## config.mk

```make
export PLATFORM = asap7
export DESIGN_NAME = sipo_receiver
export DESIGN_NICKNAME = d
export VERILOG_FILES = /design/src/rtl/sipo_receiver.sv
export SDC_FILE = /design/constraint.sdc
export NUM_CORES = 1
export LEC_CHECK = 0
export BUFFER_PORTS_ARGS = -buffer_cell BUFx3_ASAP7_75t_R
export CAP_MARGIN = 25
export CORE_MARGIN = 0.75
export CORE_UTILIZATION = 40
export CORNER = TC
export CTS_CLUSTER_DIAMETER = 10
export DETAILED_ROUTE_END_ITERATION = 8
export GPL_TIMING_DRIVEN = 0
export HOLD_SLACK_MARGIN = 6.0
export PLACE_DENSITY = 0.69
export SLEW_MARGIN = 20
export SYNTH_ARGS = -nofsm -noshare
export SYNTH_HDL_FRONTEND = slang
export SYNTH_SLANG_ARGS = --single-unit
```

## constraint.sdc

```tcl
# times in ps, capacitances in fF
create_clock -name clk -period 260 [get_ports clk]
set_clock_uncertainty 15 [all_clocks]
set_input_delay 52 -clock clk [delete_from_list [all_inputs] [get_ports clk]]
set_output_delay 52 -clock clk [all_outputs]
set_load 2 [all_outputs]
```

## src/rtl/sipo_receiver.sv

```systemverilog
// rtl/sipo_receiver.sv - serial-in parallel-out receiver, MSB first, done/ack handshake
//
// Collects WIDTH bits, one per bitEn strobe, MSB first, and presents the
// assembled word on dataOut with done held until ack.
//
// Optional build macro: SIPO_PARITY_CHECK_EN
//   defined   - one extra even-parity bit follows the data bits; parityErr
//               reports the XOR of all data bits and the parity bit
//   undefined - exactly WIDTH bits per word; parityErr tied to 0
//
// Ports:
//   clk        system clock, rising edge
//   rst        asynchronous active-high reset
//   start      begin a new word (sampled in IDLE and FULL)
//   bitEn      bit strobe; serIn valid this cycle
//   serIn      serial data bit, MSB first
//   ack        consumer has taken dataOut (sampled in FULL)
//   dataOut    last completed word (registered)
//   done       word available, held until ack
//   busy       high while collecting bits
//   parityErr  parity check result (0 when parity checking is not built)

module sipo_receiver #(
    parameter int WIDTH = 16,
    parameter int CNT_W = 5
) (
    input  logic             clk,
    input  logic             rst,
    input  logic             start,
    input  logic             bitEn,
    input  logic             serIn,
    input  logic             ack,
    output logic [WIDTH-1:0] dataOut,
    output logic             done,
    output logic             busy,
    output logic             parityErr
);

    typedef enum logic [1:0] {
        IDLE    = 2'd0,
        COLLECT = 2'd1,
        FULL    = 2'd2
    } state_t;

    state_t           state;
    state_t           state_next;
    logic [WIDTH-1:0] shreg;
    logic [CNT_W-1:0] cnt;
    logic             clear;
    logic             shift;
    logic             load;
    logic             data_phase;
    logic             final_sample;
    logic [WIDTH-1:0] word;

`ifdef SIPO_PARITY_CHECK_EN
    // The sample after the last data bit is the parity bit; it completes the
    // word but is not shifted in.
    localparam logic [CNT_W-1:0] LAST_CNT = CNT_W'(WIDTH);
    assign data_phase = (cnt != LAST_CNT);
    assign word       = shreg;
`else
    // The last data bit completes the word, so it is merged in on the fly.
    localparam logic [CNT_W-1:0] LAST_CNT = CNT_W'(WIDTH - 1);
    assign data_phase = 1'b1;
    assign word       = {shreg[WIDTH-2:0], serIn};
`endif

    assign final_sample = (cnt == LAST_CNT);

    always_ff @(posedge clk or posedge rst) begin
        if (rst) begin
            state <= IDLE;
        end else begin
            state <= state_next;
        end
    end

    always_comb begin
        state_next = state;
        clear      = 1'b0;
        shift      = 1'b0;
        load       = 1'b0;
        case (state)
            IDLE: begin
                if (start) begin
                    clear      = 1'b1;
                    state_next = COLLECT;
                end
            end
            COLLECT: begin
                if (bitEn) begin
                    shift = data_phase;
                    if (final_sample) begin
                        load       = 1'b1;
                        state_next = FULL;
                    end
                end
            end
            FULL: begin
                if (ack) begin
                    if (start) begin
                        clear      = 1'b1;
                        state_next = COLLECT;
                    end else begin
                        state_next = IDLE;
                    end
                end
            end
            default: state_next = IDLE;
        endcase
    end

    assign busy = (state == COLLECT);
    assign done = (state == FULL);

    always_ff @(posedge clk or posedge rst) begin
        if (rst) begin
            shreg   <= '0;
            cnt     <= '0;
            dataOut <= '0;
        end else begin
            if (clear) begin
                shreg <= '0;
                cnt   <= '0;
            end else if (shift) begin
                shreg <= {shreg[WIDTH-2:0], serIn};
                cnt   <= cnt + CNT_W'(1);
            end
            if (load) begin
                dataOut <= word;
            end
        end
    end

`ifdef SIPO_PARITY_CHECK_EN
    always_ff @(posedge clk or posedge rst) begin
        if (rst) begin
            parityErr <= 1'b0;
        end else if (load) begin
            parityErr <= (^shreg) ^ serIn;
        end else if (state == FULL && ack) begin
            parityErr <= 1'b0;
        end
    end
`else
    assign parityErr = 1'b0;
`endif

endmodule

```

==> results_dict.tcl, run 1 <==
set metrics [dict create \
    pwr-share-clk_pct 14.2 \
    numCtsBuffers 5 \
    place_inst 268 \
    critPathCaptureType "register" \
    routed_wl_um 411 \
    rows 29 \
    instances_no_fill 291 \
    dieArea_um2 88.8 \
    place_congestion 0.506 \
    placed_cell_area_um2 30.5 \
    avgSynthCellArea_um2 0.167 \
    io_buffers 23 \
    coreArea_um2 61.7 \
    run_status "finished with violations" \
    clkTransAtPathRegs_ps 36 \
    grt_pass1_vias 1536 \
    area_delta_synth_final_pct 34.5 \
    yosysSeqAreaShare_pct 57.3 \
    critPathMaxStageDelay_ps 75 \
    critPathBufInv 2 \
    detail_route.vias_per_cell 5.42 \
    clock_path_buffers 2 \
    p_per_area_nw_per_um2 22500 \
    period_share_pct 105 \
    finalSetupViolations 13 \
    tightest_slew_ps 164 \
    cp_max_fo 5 \
    cts_sinks 38 \
    yosysUniqueCellTypes 25 \
    startpoint_type "register" \
    netlist_instances 150 \
    yosys_warnings 1 \
    seq_power_share_pct 44.9 \
    start_util_pct 40.7 \
    netlist_area_um2 25.1 \
    first_iter_violations 28 \
    design_area_um2 33.8 \
    drc_errors 0 \
    critPathKind "reg -> reg" \
    p_int_uw 496 \
    cp_top_family "simple AND/OR/NAND/NOR gates" \
    cts_tree "done" \
    postLayoutSetupSlackWorst_ps -13.0 \
    peakVddDrop_mv 4.87 \
    vias 1577 \
    finalMaxSlewViolations 0 \
    final_cell_mix "DFFASRHQNx1 (38), TIEHIx1 (38), BUFx3 (33)" \
    grt_max_degree 39 \
    fmax_mhz 3660 \
    wl_per_cell_um 1.41 \
    root_buffer "BUFx2" \
    drive_above_1_share_pct 37.8 \
    synth_seq_cells 38 \
    grt_overflow 0 \
    violations "setup timing" \
    cap_viol_max_count 0 \
    slowest_stage "DFFASRHQNx1" \
    cp_cell_sequence "OR4x1 -> OR4x1 -> BUFx6f -> BUFx6f -> AND2x4 -> AOI21x1" \
    insertion_delay_ps 53 \
    drtAntennaViolNets 0 \
    firstDrtPassIters 2 \
    worstPathArrival_ps 293 \
    h-tree-depth 2 \
    post-place-ws_ps -27.2 \
    hold_viol_final 0 \
    die_w_um 9.42 \
    fp.dieH_um 9.42 \
    diodes 0 \
    fin_util_pct 54.7 \
    comb_power_share_pct 40.8 \
    slew_headroom_pct 48.7 \
    hold_path.class "in -> async" \
    p_total_uw 761 \
    finalCriticalPeriod_ps 273 \
    swShare_pct 34.8 \
    nets 238 \
    grt_usage_pct 6.35 \
    dpl.hpwl_um 269 \
    p_switching_uw 265 \
    critPathRequiredTime_ps 280 \
    ios 25 \
    p_leak_uw 0.0279 \
    grt_first_pass_wirelength_um 709 \
    grt_setup_unrepaired "true" \
]
-- cell families after synthesis --
group | share of synthesized area (%)
AND/OR/NAND/NOR | 13.2
other | 0.348
flip-flops | 57.3
XOR/XNOR | 0.638
buffers and inverters | 8.36
AO/OA/AOI/OAI | 20.1
-- power by group through the flow --
stage               combinational (µW)  sequential, µW  clock [µW]
floorplan                          209             338           0
global placement                   270             346           0
detailed placement                 272             347           0
CTS                                303             342         110
global route                       328             348         116
finish                             311             342         108
-- worst reg2reg max path: cells and delay by family, from the launching register on --
kind	cells	stage delay [ps]
buffers and inverters	2	47
AND/OR/NAND/NOR	3	108
flip-flops	1	75
AO/OA/AOI/OAI	1	11
-- cell type report --
type / count / area [µm²]
clock inverters: 1 / 0.0875
fillers: 346 / 27.9
repair buffers: 39 / 3.79
tie cells: 39 / 1.71
multi-input cells: 75 / 9.07
inverters: 26 / 1.18
well taps: 58 / 1.69
clock buffers: 7 / 0.744
plain buffers: 8 / 1.12
flip-flops and latches: 38 / 14.4
-- flip-flops by register name (all words and copies together), names as in the netlist --
name	flops
dataOut	16
state	2
shreg	15
cnt	5
-- repair_timing --
| action | CTS | global route |
|---|---|---|
| setup buffers | 6 | 5 |
| resized for setup | 26 | 5 |
| endpoints found under the setup margin | 29 | 30 |
| hold endpoints to repair | 3 | 0 |
| gates cloned | 3 | 1 |
| pin swaps | 5 | 3 |
| hold buffers | 2 | 0 |
-- per-stage QoR --
stage          hold slack, ps  TNS, ps
6_report                 11.8     -147
5_1_grt                  10.9     -291
4_1_cts                  12.2     -236
3_5_place_dp             43.3     -392
3_3_place_gp             42.6     -370
2_1_floorplan            40.4    -75.5
-- per-layer routing --
metal | share of wire [%] | up-vias | wire length [µm] | track usage, %
M5 | 2.9 | 0 | 12 | 2.00
M3 | 48 | 63 | 197 | 12.1
M4 | 7.8 | 12 | 32 | 2.47
M7 | 0 | - | 0 | 0
M1 | - | 609 | - | -
M2 | 41 | 893 | 169 | 14.6
M6 | 0 | 0 | 0 | 0
-- final timing paths --
kind                            startpoint           to  slack (ps)  cells past startpoint
worst max-delay path                cnt[1]  dataOut[15]         -13                      6
worst min-delay path                   rst    shreg[10]          12                      2
worst max register to register      cnt[1]  dataOut[15]         -13                      6
worst min register to register   shreg[13]    shreg[13]          42                      1
max in group asynchronous              rst     state[0]         180                      2
min in group clk                     serIn     shreg[0]          13                      4
-- synthesized netlist by cell type --
cell type	number	area, µm²
AND2x4	6	0.875
OAI21x1	3	0.350
BUFx12f	1	0.262
AND3x1	1	0.0875
INVx1	26	1.14
TIEHIx1	1	0.0437
OR5x1	1	0.117
AND2x2	12	1.05
AO32x1	1	0.117
NAND2x1	5	0.437
OAI22x1	14	2.04
DFFASRHQNx1	38	14.4
AND4x1	2	0.204
TIELOx1	1	0.0437
OA21x2	4	0.408
OR4x1	2	0.204
BUFx2	4	0.292
OA211x2	2	0.233
BUFx6f	1	0.146
AO21x1	3	0.262
OR2x2	3	0.262
AOI21x1	14	1.63
XOR2x2	1	0.160
OR3x1	1	0.0875
BUFx3	3	0.262
Power figures use the tool's default switching activity.
==> run 2, diff against run 1 <==
--- a/config.mk
+++ b/config.mk
@@ -14,7 +14,7 @@
 export DETAILED_ROUTE_END_ITERATION = 8
 export GPL_TIMING_DRIVEN = 0
 export HOLD_SLACK_MARGIN = 6.0
-export PLACE_DENSITY = 0.69
+export PLACE_DENSITY = 0.61
 export SLEW_MARGIN = 20
 export SYNTH_ARGS = -nofsm -noshare
 export SYNTH_HDL_FRONTEND = slang
==> results_dict.tcl, run 2 (synthesized netlist as in run 1, its figures left out) <==
set metrics [dict create \
    run_status "finished with violations" \
    violations "setup timing" \
    cts_sinks 38 \
    p_leak_uw 0.0288 \
    seq_power_share_pct 43.5 \
    peakVddDrop_mv 4.79 \
    routed_wl_um 410 \
    period_share_pct 107 \
    r2r_slack_ps -19 \
    numCtsBuffers 5 \
    slowest_stage "DFFASRHQNx1" \
    drive_above_1_share_pct 39.2 \
    finalCriticalPeriod_ps 279 \
    dieArea_um2 88.8 \
    fmax_mhz 3590 \
    grt_first_pass_wirelength_um 674 \
    fillers 334 \
    detail_route.vias_per_cell 5.43 \
    wl_per_cell_um 1.38 \
    post-place-ws_ps -28.2 \
    root_buffer "BUFx2" \
    drc_errors 0 \
    p_per_area_nw_per_um2 22600 \
    diodes 0 \
    cts_tree "done" \
    grt_setup_unrepaired "true" \
    ios 25 \
    nets 245 \
    grt_usage_pct 6.03 \
    drtAntennaViolNets 0 \
    clock_path_buffers 2 \
    clkTransAtPathRegs_ps 36 \
    critPathCaptureType "register" \
    insertion_delay_ps 53 \
    final_cell_mix "DFFASRHQNx1 (38), TIEHIx1 (38), BUFx3 (37)" \
    start_util_pct 40.7 \
    place_congestion 0.514 \
    holdWs_ps 11.3 \
    top_register "dataOut" \
    grt_overflow 0 \
    p_int_uw 516 \
    firstDrtPassIters 3 \
    critPathRequiredTime_ps 280 \
    cp_cell_sequence "OR4x1 -> OR4x1 -> BUFx6f -> BUFx6f -> AND2x4 -> AOI21x1" \
    coreArea_um2 61.7 \
    area_delta_synth_final_pct 38.0 \
    p_total_uw 785 \
    cp_max_fo 5 \
    cap_viol_max_count 0 \
    wl_m3_um 206 \
    fp.dieH_um 9.42 \
    hold_viol_final 0 \
    startpoint_type "register" \
    design_area_um2 34.7 \
    tightest_slew_ps 98.8 \
    tns_ps -225 \
    slew_headroom_pct 69.1 \
    top_regs "dataOut x16, shreg x15, cnt x5" \
    die_w_um 9.42 \
    rows 29 \
    comb_power_share_pct 42.5 \
    vias 1617 \
    finalSetupViolations 16 \
    placed_cell_area_um2 30.7 \
    wirelength_m2_um 160 \
    grt_pass1_vias 1524 \
    h-tree-depth 2 \
    critPathKind "reg -> reg" \
    worstPathArrival_ps 299 \
    p_switching_uw 270 \
    hold_path.class "in -> reg" \
    swShare_pct 34.3 \
    critPathMaxStageDelay_ps 77 \
    first_iter_violations 30 \
    grt_max_degree 22 \
    pwr-share-clk_pct 14.0 \
    largest_reg_flops 16 \
    postLayoutSetupSlackWorst_ps -18.8 \
    finalMaxSlewViolations 0 \
    dpl.hpwl_um 274 \
    io_buffers 23 \
    dr_wl_m4_um 29 \
]
[run 2: cell types whose count changed in the layout (fill, tap and decap cells not counted), sizes merged]
cell  previous run  this run
BUF             54        61
[run 2: area by class of cell]
class | count | area [µm²] | share of cell area, %
sequential | 38 | 14.4 | 41.5
multi-input combinational | 75 | 9.17 | 26.5
timing repair buffer | 45 | 4.39 | 12.7
tie | 39 | 1.71 | 4.92
tap | 58 | 1.69 | 4.88
buffer | 9 | 1.28 | 3.70
inverter | 26 | 1.18 | 3.41
clock buffer | 7 | 0.773 | 2.23
clock inverter | 1 | 0.0729 | 0.210
[run 2: repair_timing]
item	in CTS	in global routing
hold buffers	3	0
endpoints found under the setup margin	30	30
pin swaps	3	3
resized for setup	28	8
cloned	2	0
endpoints found under the hold margin	23	0
setup buffers	7	10
[run 2: per-stage QoR]
stage	util, %	instances
2_1_floorplan	-	187
3_3_place_gp	49.3	268
3_5_place_dp	49.7	269
4_1_cts	54.4	289
5_1_grt	56.2	298
6_report	56.2	298
[run 2: final timing paths]
| path | depth (start not counted) | startpoint | endpoint |
|---|---|---|---|
| worst max-delay path | 6 | cnt[0] | dataOut[5] |
| worst min-delay path | 4 | serIn | shreg[0] |
| worst max register to register | 6 | cnt[0] | dataOut[5] |
| worst min register to register | 1 | shreg[13] | shreg[13] |
| max in group asynchronous | 4 | rst | dataOut[2] |
| min in group asynchronous | 3 | rst | shreg[8] |
[run 2: layer usage]
metal	track usage (%)	part of all wire, %	vias up
M1	-	-	623
M7	0	0	-
M6	0	0	0
M5	2.10	3.2	0
M4	2.43	7.1	18
M2	13.3	39	913
M3	11.8	50	63
[run 2: power groups by stage]
stage          Combinational [µW]  Sequential [µW]  Clock, µW
2_1_floorplan                 209              338          0
3_3_place_gp                  270              346          0
3_5_place_dp                  274              347          0
4_1_cts                       306              343        113
5_1_grt                       350              348        117
6_report                      334              341        110
[run 2: critical path, delay by kind of cell, from the launching register on]
kind / cells / cell delay (ps)
flops: 1 / 77
compound gates: 1 / 11
buf+inv: 2 / 46
simple gates: 3 / 111
==> run 3, diff against run 2 <==
--- a/config.mk
+++ b/config.mk
@@ -8,13 +8,13 @@
 export BUFFER_PORTS_ARGS = -buffer_cell BUFx3_ASAP7_75t_R
 export CAP_MARGIN = 25
 export CORE_MARGIN = 0.75
-export CORE_UTILIZATION = 40
+export CORE_UTILIZATION = 50
 export CORNER = TC
 export CTS_CLUSTER_DIAMETER = 10
 export DETAILED_ROUTE_END_ITERATION = 8
 export GPL_TIMING_DRIVEN = 0
 export HOLD_SLACK_MARGIN = 6.0
-export PLACE_DENSITY = 0.61
+export PLACE_DENSITY = 0.73
 export SLEW_MARGIN = 20
 export SYNTH_ARGS = -nofsm -noshare
 export SYNTH_HDL_FRONTEND = slang
==> results_dict.tcl, run 3 (synthesized netlist as in run 1, its figures left out) <==
set metrics [dict create \
    grt_first_pass_wirelength_um 733 \
    tns_ps -63.1 \
    insertion_delay_ps 52 \
    critPathMostFrequentCell "OR4x1" \
    finalMaxSlewViolations 0 \
    cts_sinks 38 \
    top_register "dataOut" \
    cp_max_fo 5 \
    min_to "shreg[0]" \
    r2r_slack_ps -7 \
    p_leak_uw 0.0283 \
    cap_viol_max_count 0 \
    place_congestion 0.517 \
    hold_viol_final 0 \
    hold_start "serIn" \
    placed_cell_area_um2 30.3 \
    critPathBufInv 2 \
    dpl.hpwl_um 276 \
    grt_usage_pct 7.61 \
    largest_reg_flops 16 \
    wl_per_cell_um 1.42 \
    slew_headroom_pct 50.4 \
    diodes 0 \
    design_area_um2 34.1 \
    finalSetupViolations 13 \
    vias 1622 \
    die_w_um 8.59 \
    first_iter_violations 14 \
    p_per_area_nw_per_um2 22900 \
    grt_max_degree 39 \
    start_util_pct 50.6 \
    slowest_stage "DFFASRHQNx1" \
    routed_wl_um 412 \
    io_buffers 23 \
    tightest_slew_ps 159 \
    ios 25 \
    h-tree-depth 2 \
    drive_above_1_share_pct 39.5 \
    detail_route.vias_per_cell 5.59 \
    cts_tree "done" \
    grt_overflow 0 \
    drc_errors 0 \
    coreArea_um2 49.7 \
    r2r-start "cnt[3]" \
    instances_no_fill 290 \
    top_regs "dataOut x16, shreg x15, cnt x5" \
    startpoint_type "register" \
    fmax_mhz 3750 \
    clkTransAtPathRegs_ps 33 \
    finalCriticalPeriod_ps 267 \
    final_cell_mix "DFFASRHQNx1 (38), TIEHIx1 (38), BUFx3 (38)" \
    critPathMaxStageDelay_ps 67 \
    hold_depth 4 \
    cp_cell_sequence "OR4x1 -> OR4x1 -> BUFx6f -> BUFx12f -> NAND2x2 -> OA21x2" \
    fp.dieH_um 8.59 \
    run_status "finished with violations" \
    dieArea_um2 73.8 \
    rows 26 \
    grt_setup_unrepaired "true" \
    reg2reg_depth 6 \
    period_share_pct 103 \
    peakVddDrop_mv 4.43 \
    postLayoutSetupSlackWorst_ps -6.63 \
    hold_path.class "in -> reg" \
    root_buffer "BUFx2" \
    worstPathArrival_ps 288 \
    critPathCaptureType "register" \
    cp_top_family "simple AND/OR/NAND/NOR gates" \
    area_delta_synth_final_pct 35.8 \
    clock_path_buffers 2 \
    violations "setup timing" \
    place_inst 262 \
    drtAntennaViolNets 0 \
    grt_pass1_vias 1619 \
    nets 243 \
    critPathKind "reg -> reg" \
    critPathRequiredTime_ps 281 \
    numCtsBuffers 5 \
    fillers 250 \
    firstDrtPassIters 2 \
    r2r-end "dataOut[14]" \
]
[run 3: worst min-delay path: stages]
cell     delay [ps]
BUFx2            15
BUFx3            17
INVx1             9
OAI22x1           8
[run 3: report_power, final]
group | internal [µW] | switching, µW
logic | 194 | 141
clock network | 52.2 | 53.9
registers | 267 | 73.2
[run 3: worst max path at each step]
stage	start	to	slack (ps)	cells after the start
6_report	cnt[3]	dataOut[14]	-7	6
5_1_grt	cnt[2]	dataOut[12]	-13	6
4_1_cts	cnt[0]	dataOut[12]	-10	6
3_5_place_dp	cnt[0]	dataOut[5]	-27	6
3_3_place_gp	cnt[0]	dataOut[15]	-24	6
2_1_floorplan	cnt[0]	dataOut[1]	-10	6
[run 3: layer usage]
| layer | vias to the layer above | routed length (µm) | track usage [%] |
|---|---|---|---|
| M6 | 0 | 0 | 0 |
| M4 | 18 | 31 | 2.97 |
| M1 | 619 | - | - |
| M2 | 896 | 150 | 16.0 |
| M5 | 0 | 11 | 2.37 |
| M7 | - | 0 | 0 |
| M3 | 89 | 217 | 15.7 |
[run 3: layout make-up]
class / count / area [µm²] / share of cell area, %
Tap cell: 52 / 1.52 / 4.45
Tie cell: 39 / 1.71 / 5.00
Inverter: 26 / 1.18 / 3.46
Timing Repair Buffer: 44 / 4.02 / 11.8
Sequential cell: 38 / 14.4 / 42.2
Multi-Input combinational cell: 75 / 9.13 / 26.8
Buffer: 8 / 1.33 / 3.89
Clock buffer: 8 / 0.816 / 2.39
[run 3: per-stage QoR]
step | util (%) | total power (µW) | setup WS (ps) | hold slack [ps]
after floorplan | - | 547 | -10.4 | 40.4
after global placement | 61.0 | 614 | -24.0 | 43.2
after detailed placement | 61.0 | 620 | -26.5 | 42.9
after CTS | 66.5 | 760 | -10.2 | 13.0
after global routing | 68.7 | 810 | -12.7 | 11.0
final | 68.7 | 781 | -6.63 | 14.8
[run 3: timing repair]
item,in CTS,in global routing
cloned,2,1
endpoints found under the setup margin,29,31
pin swaps,3,4
gates resized for setup,23,12
hold endpoints to repair,3,0
hold buffers,2,0
setup buffers,9,8
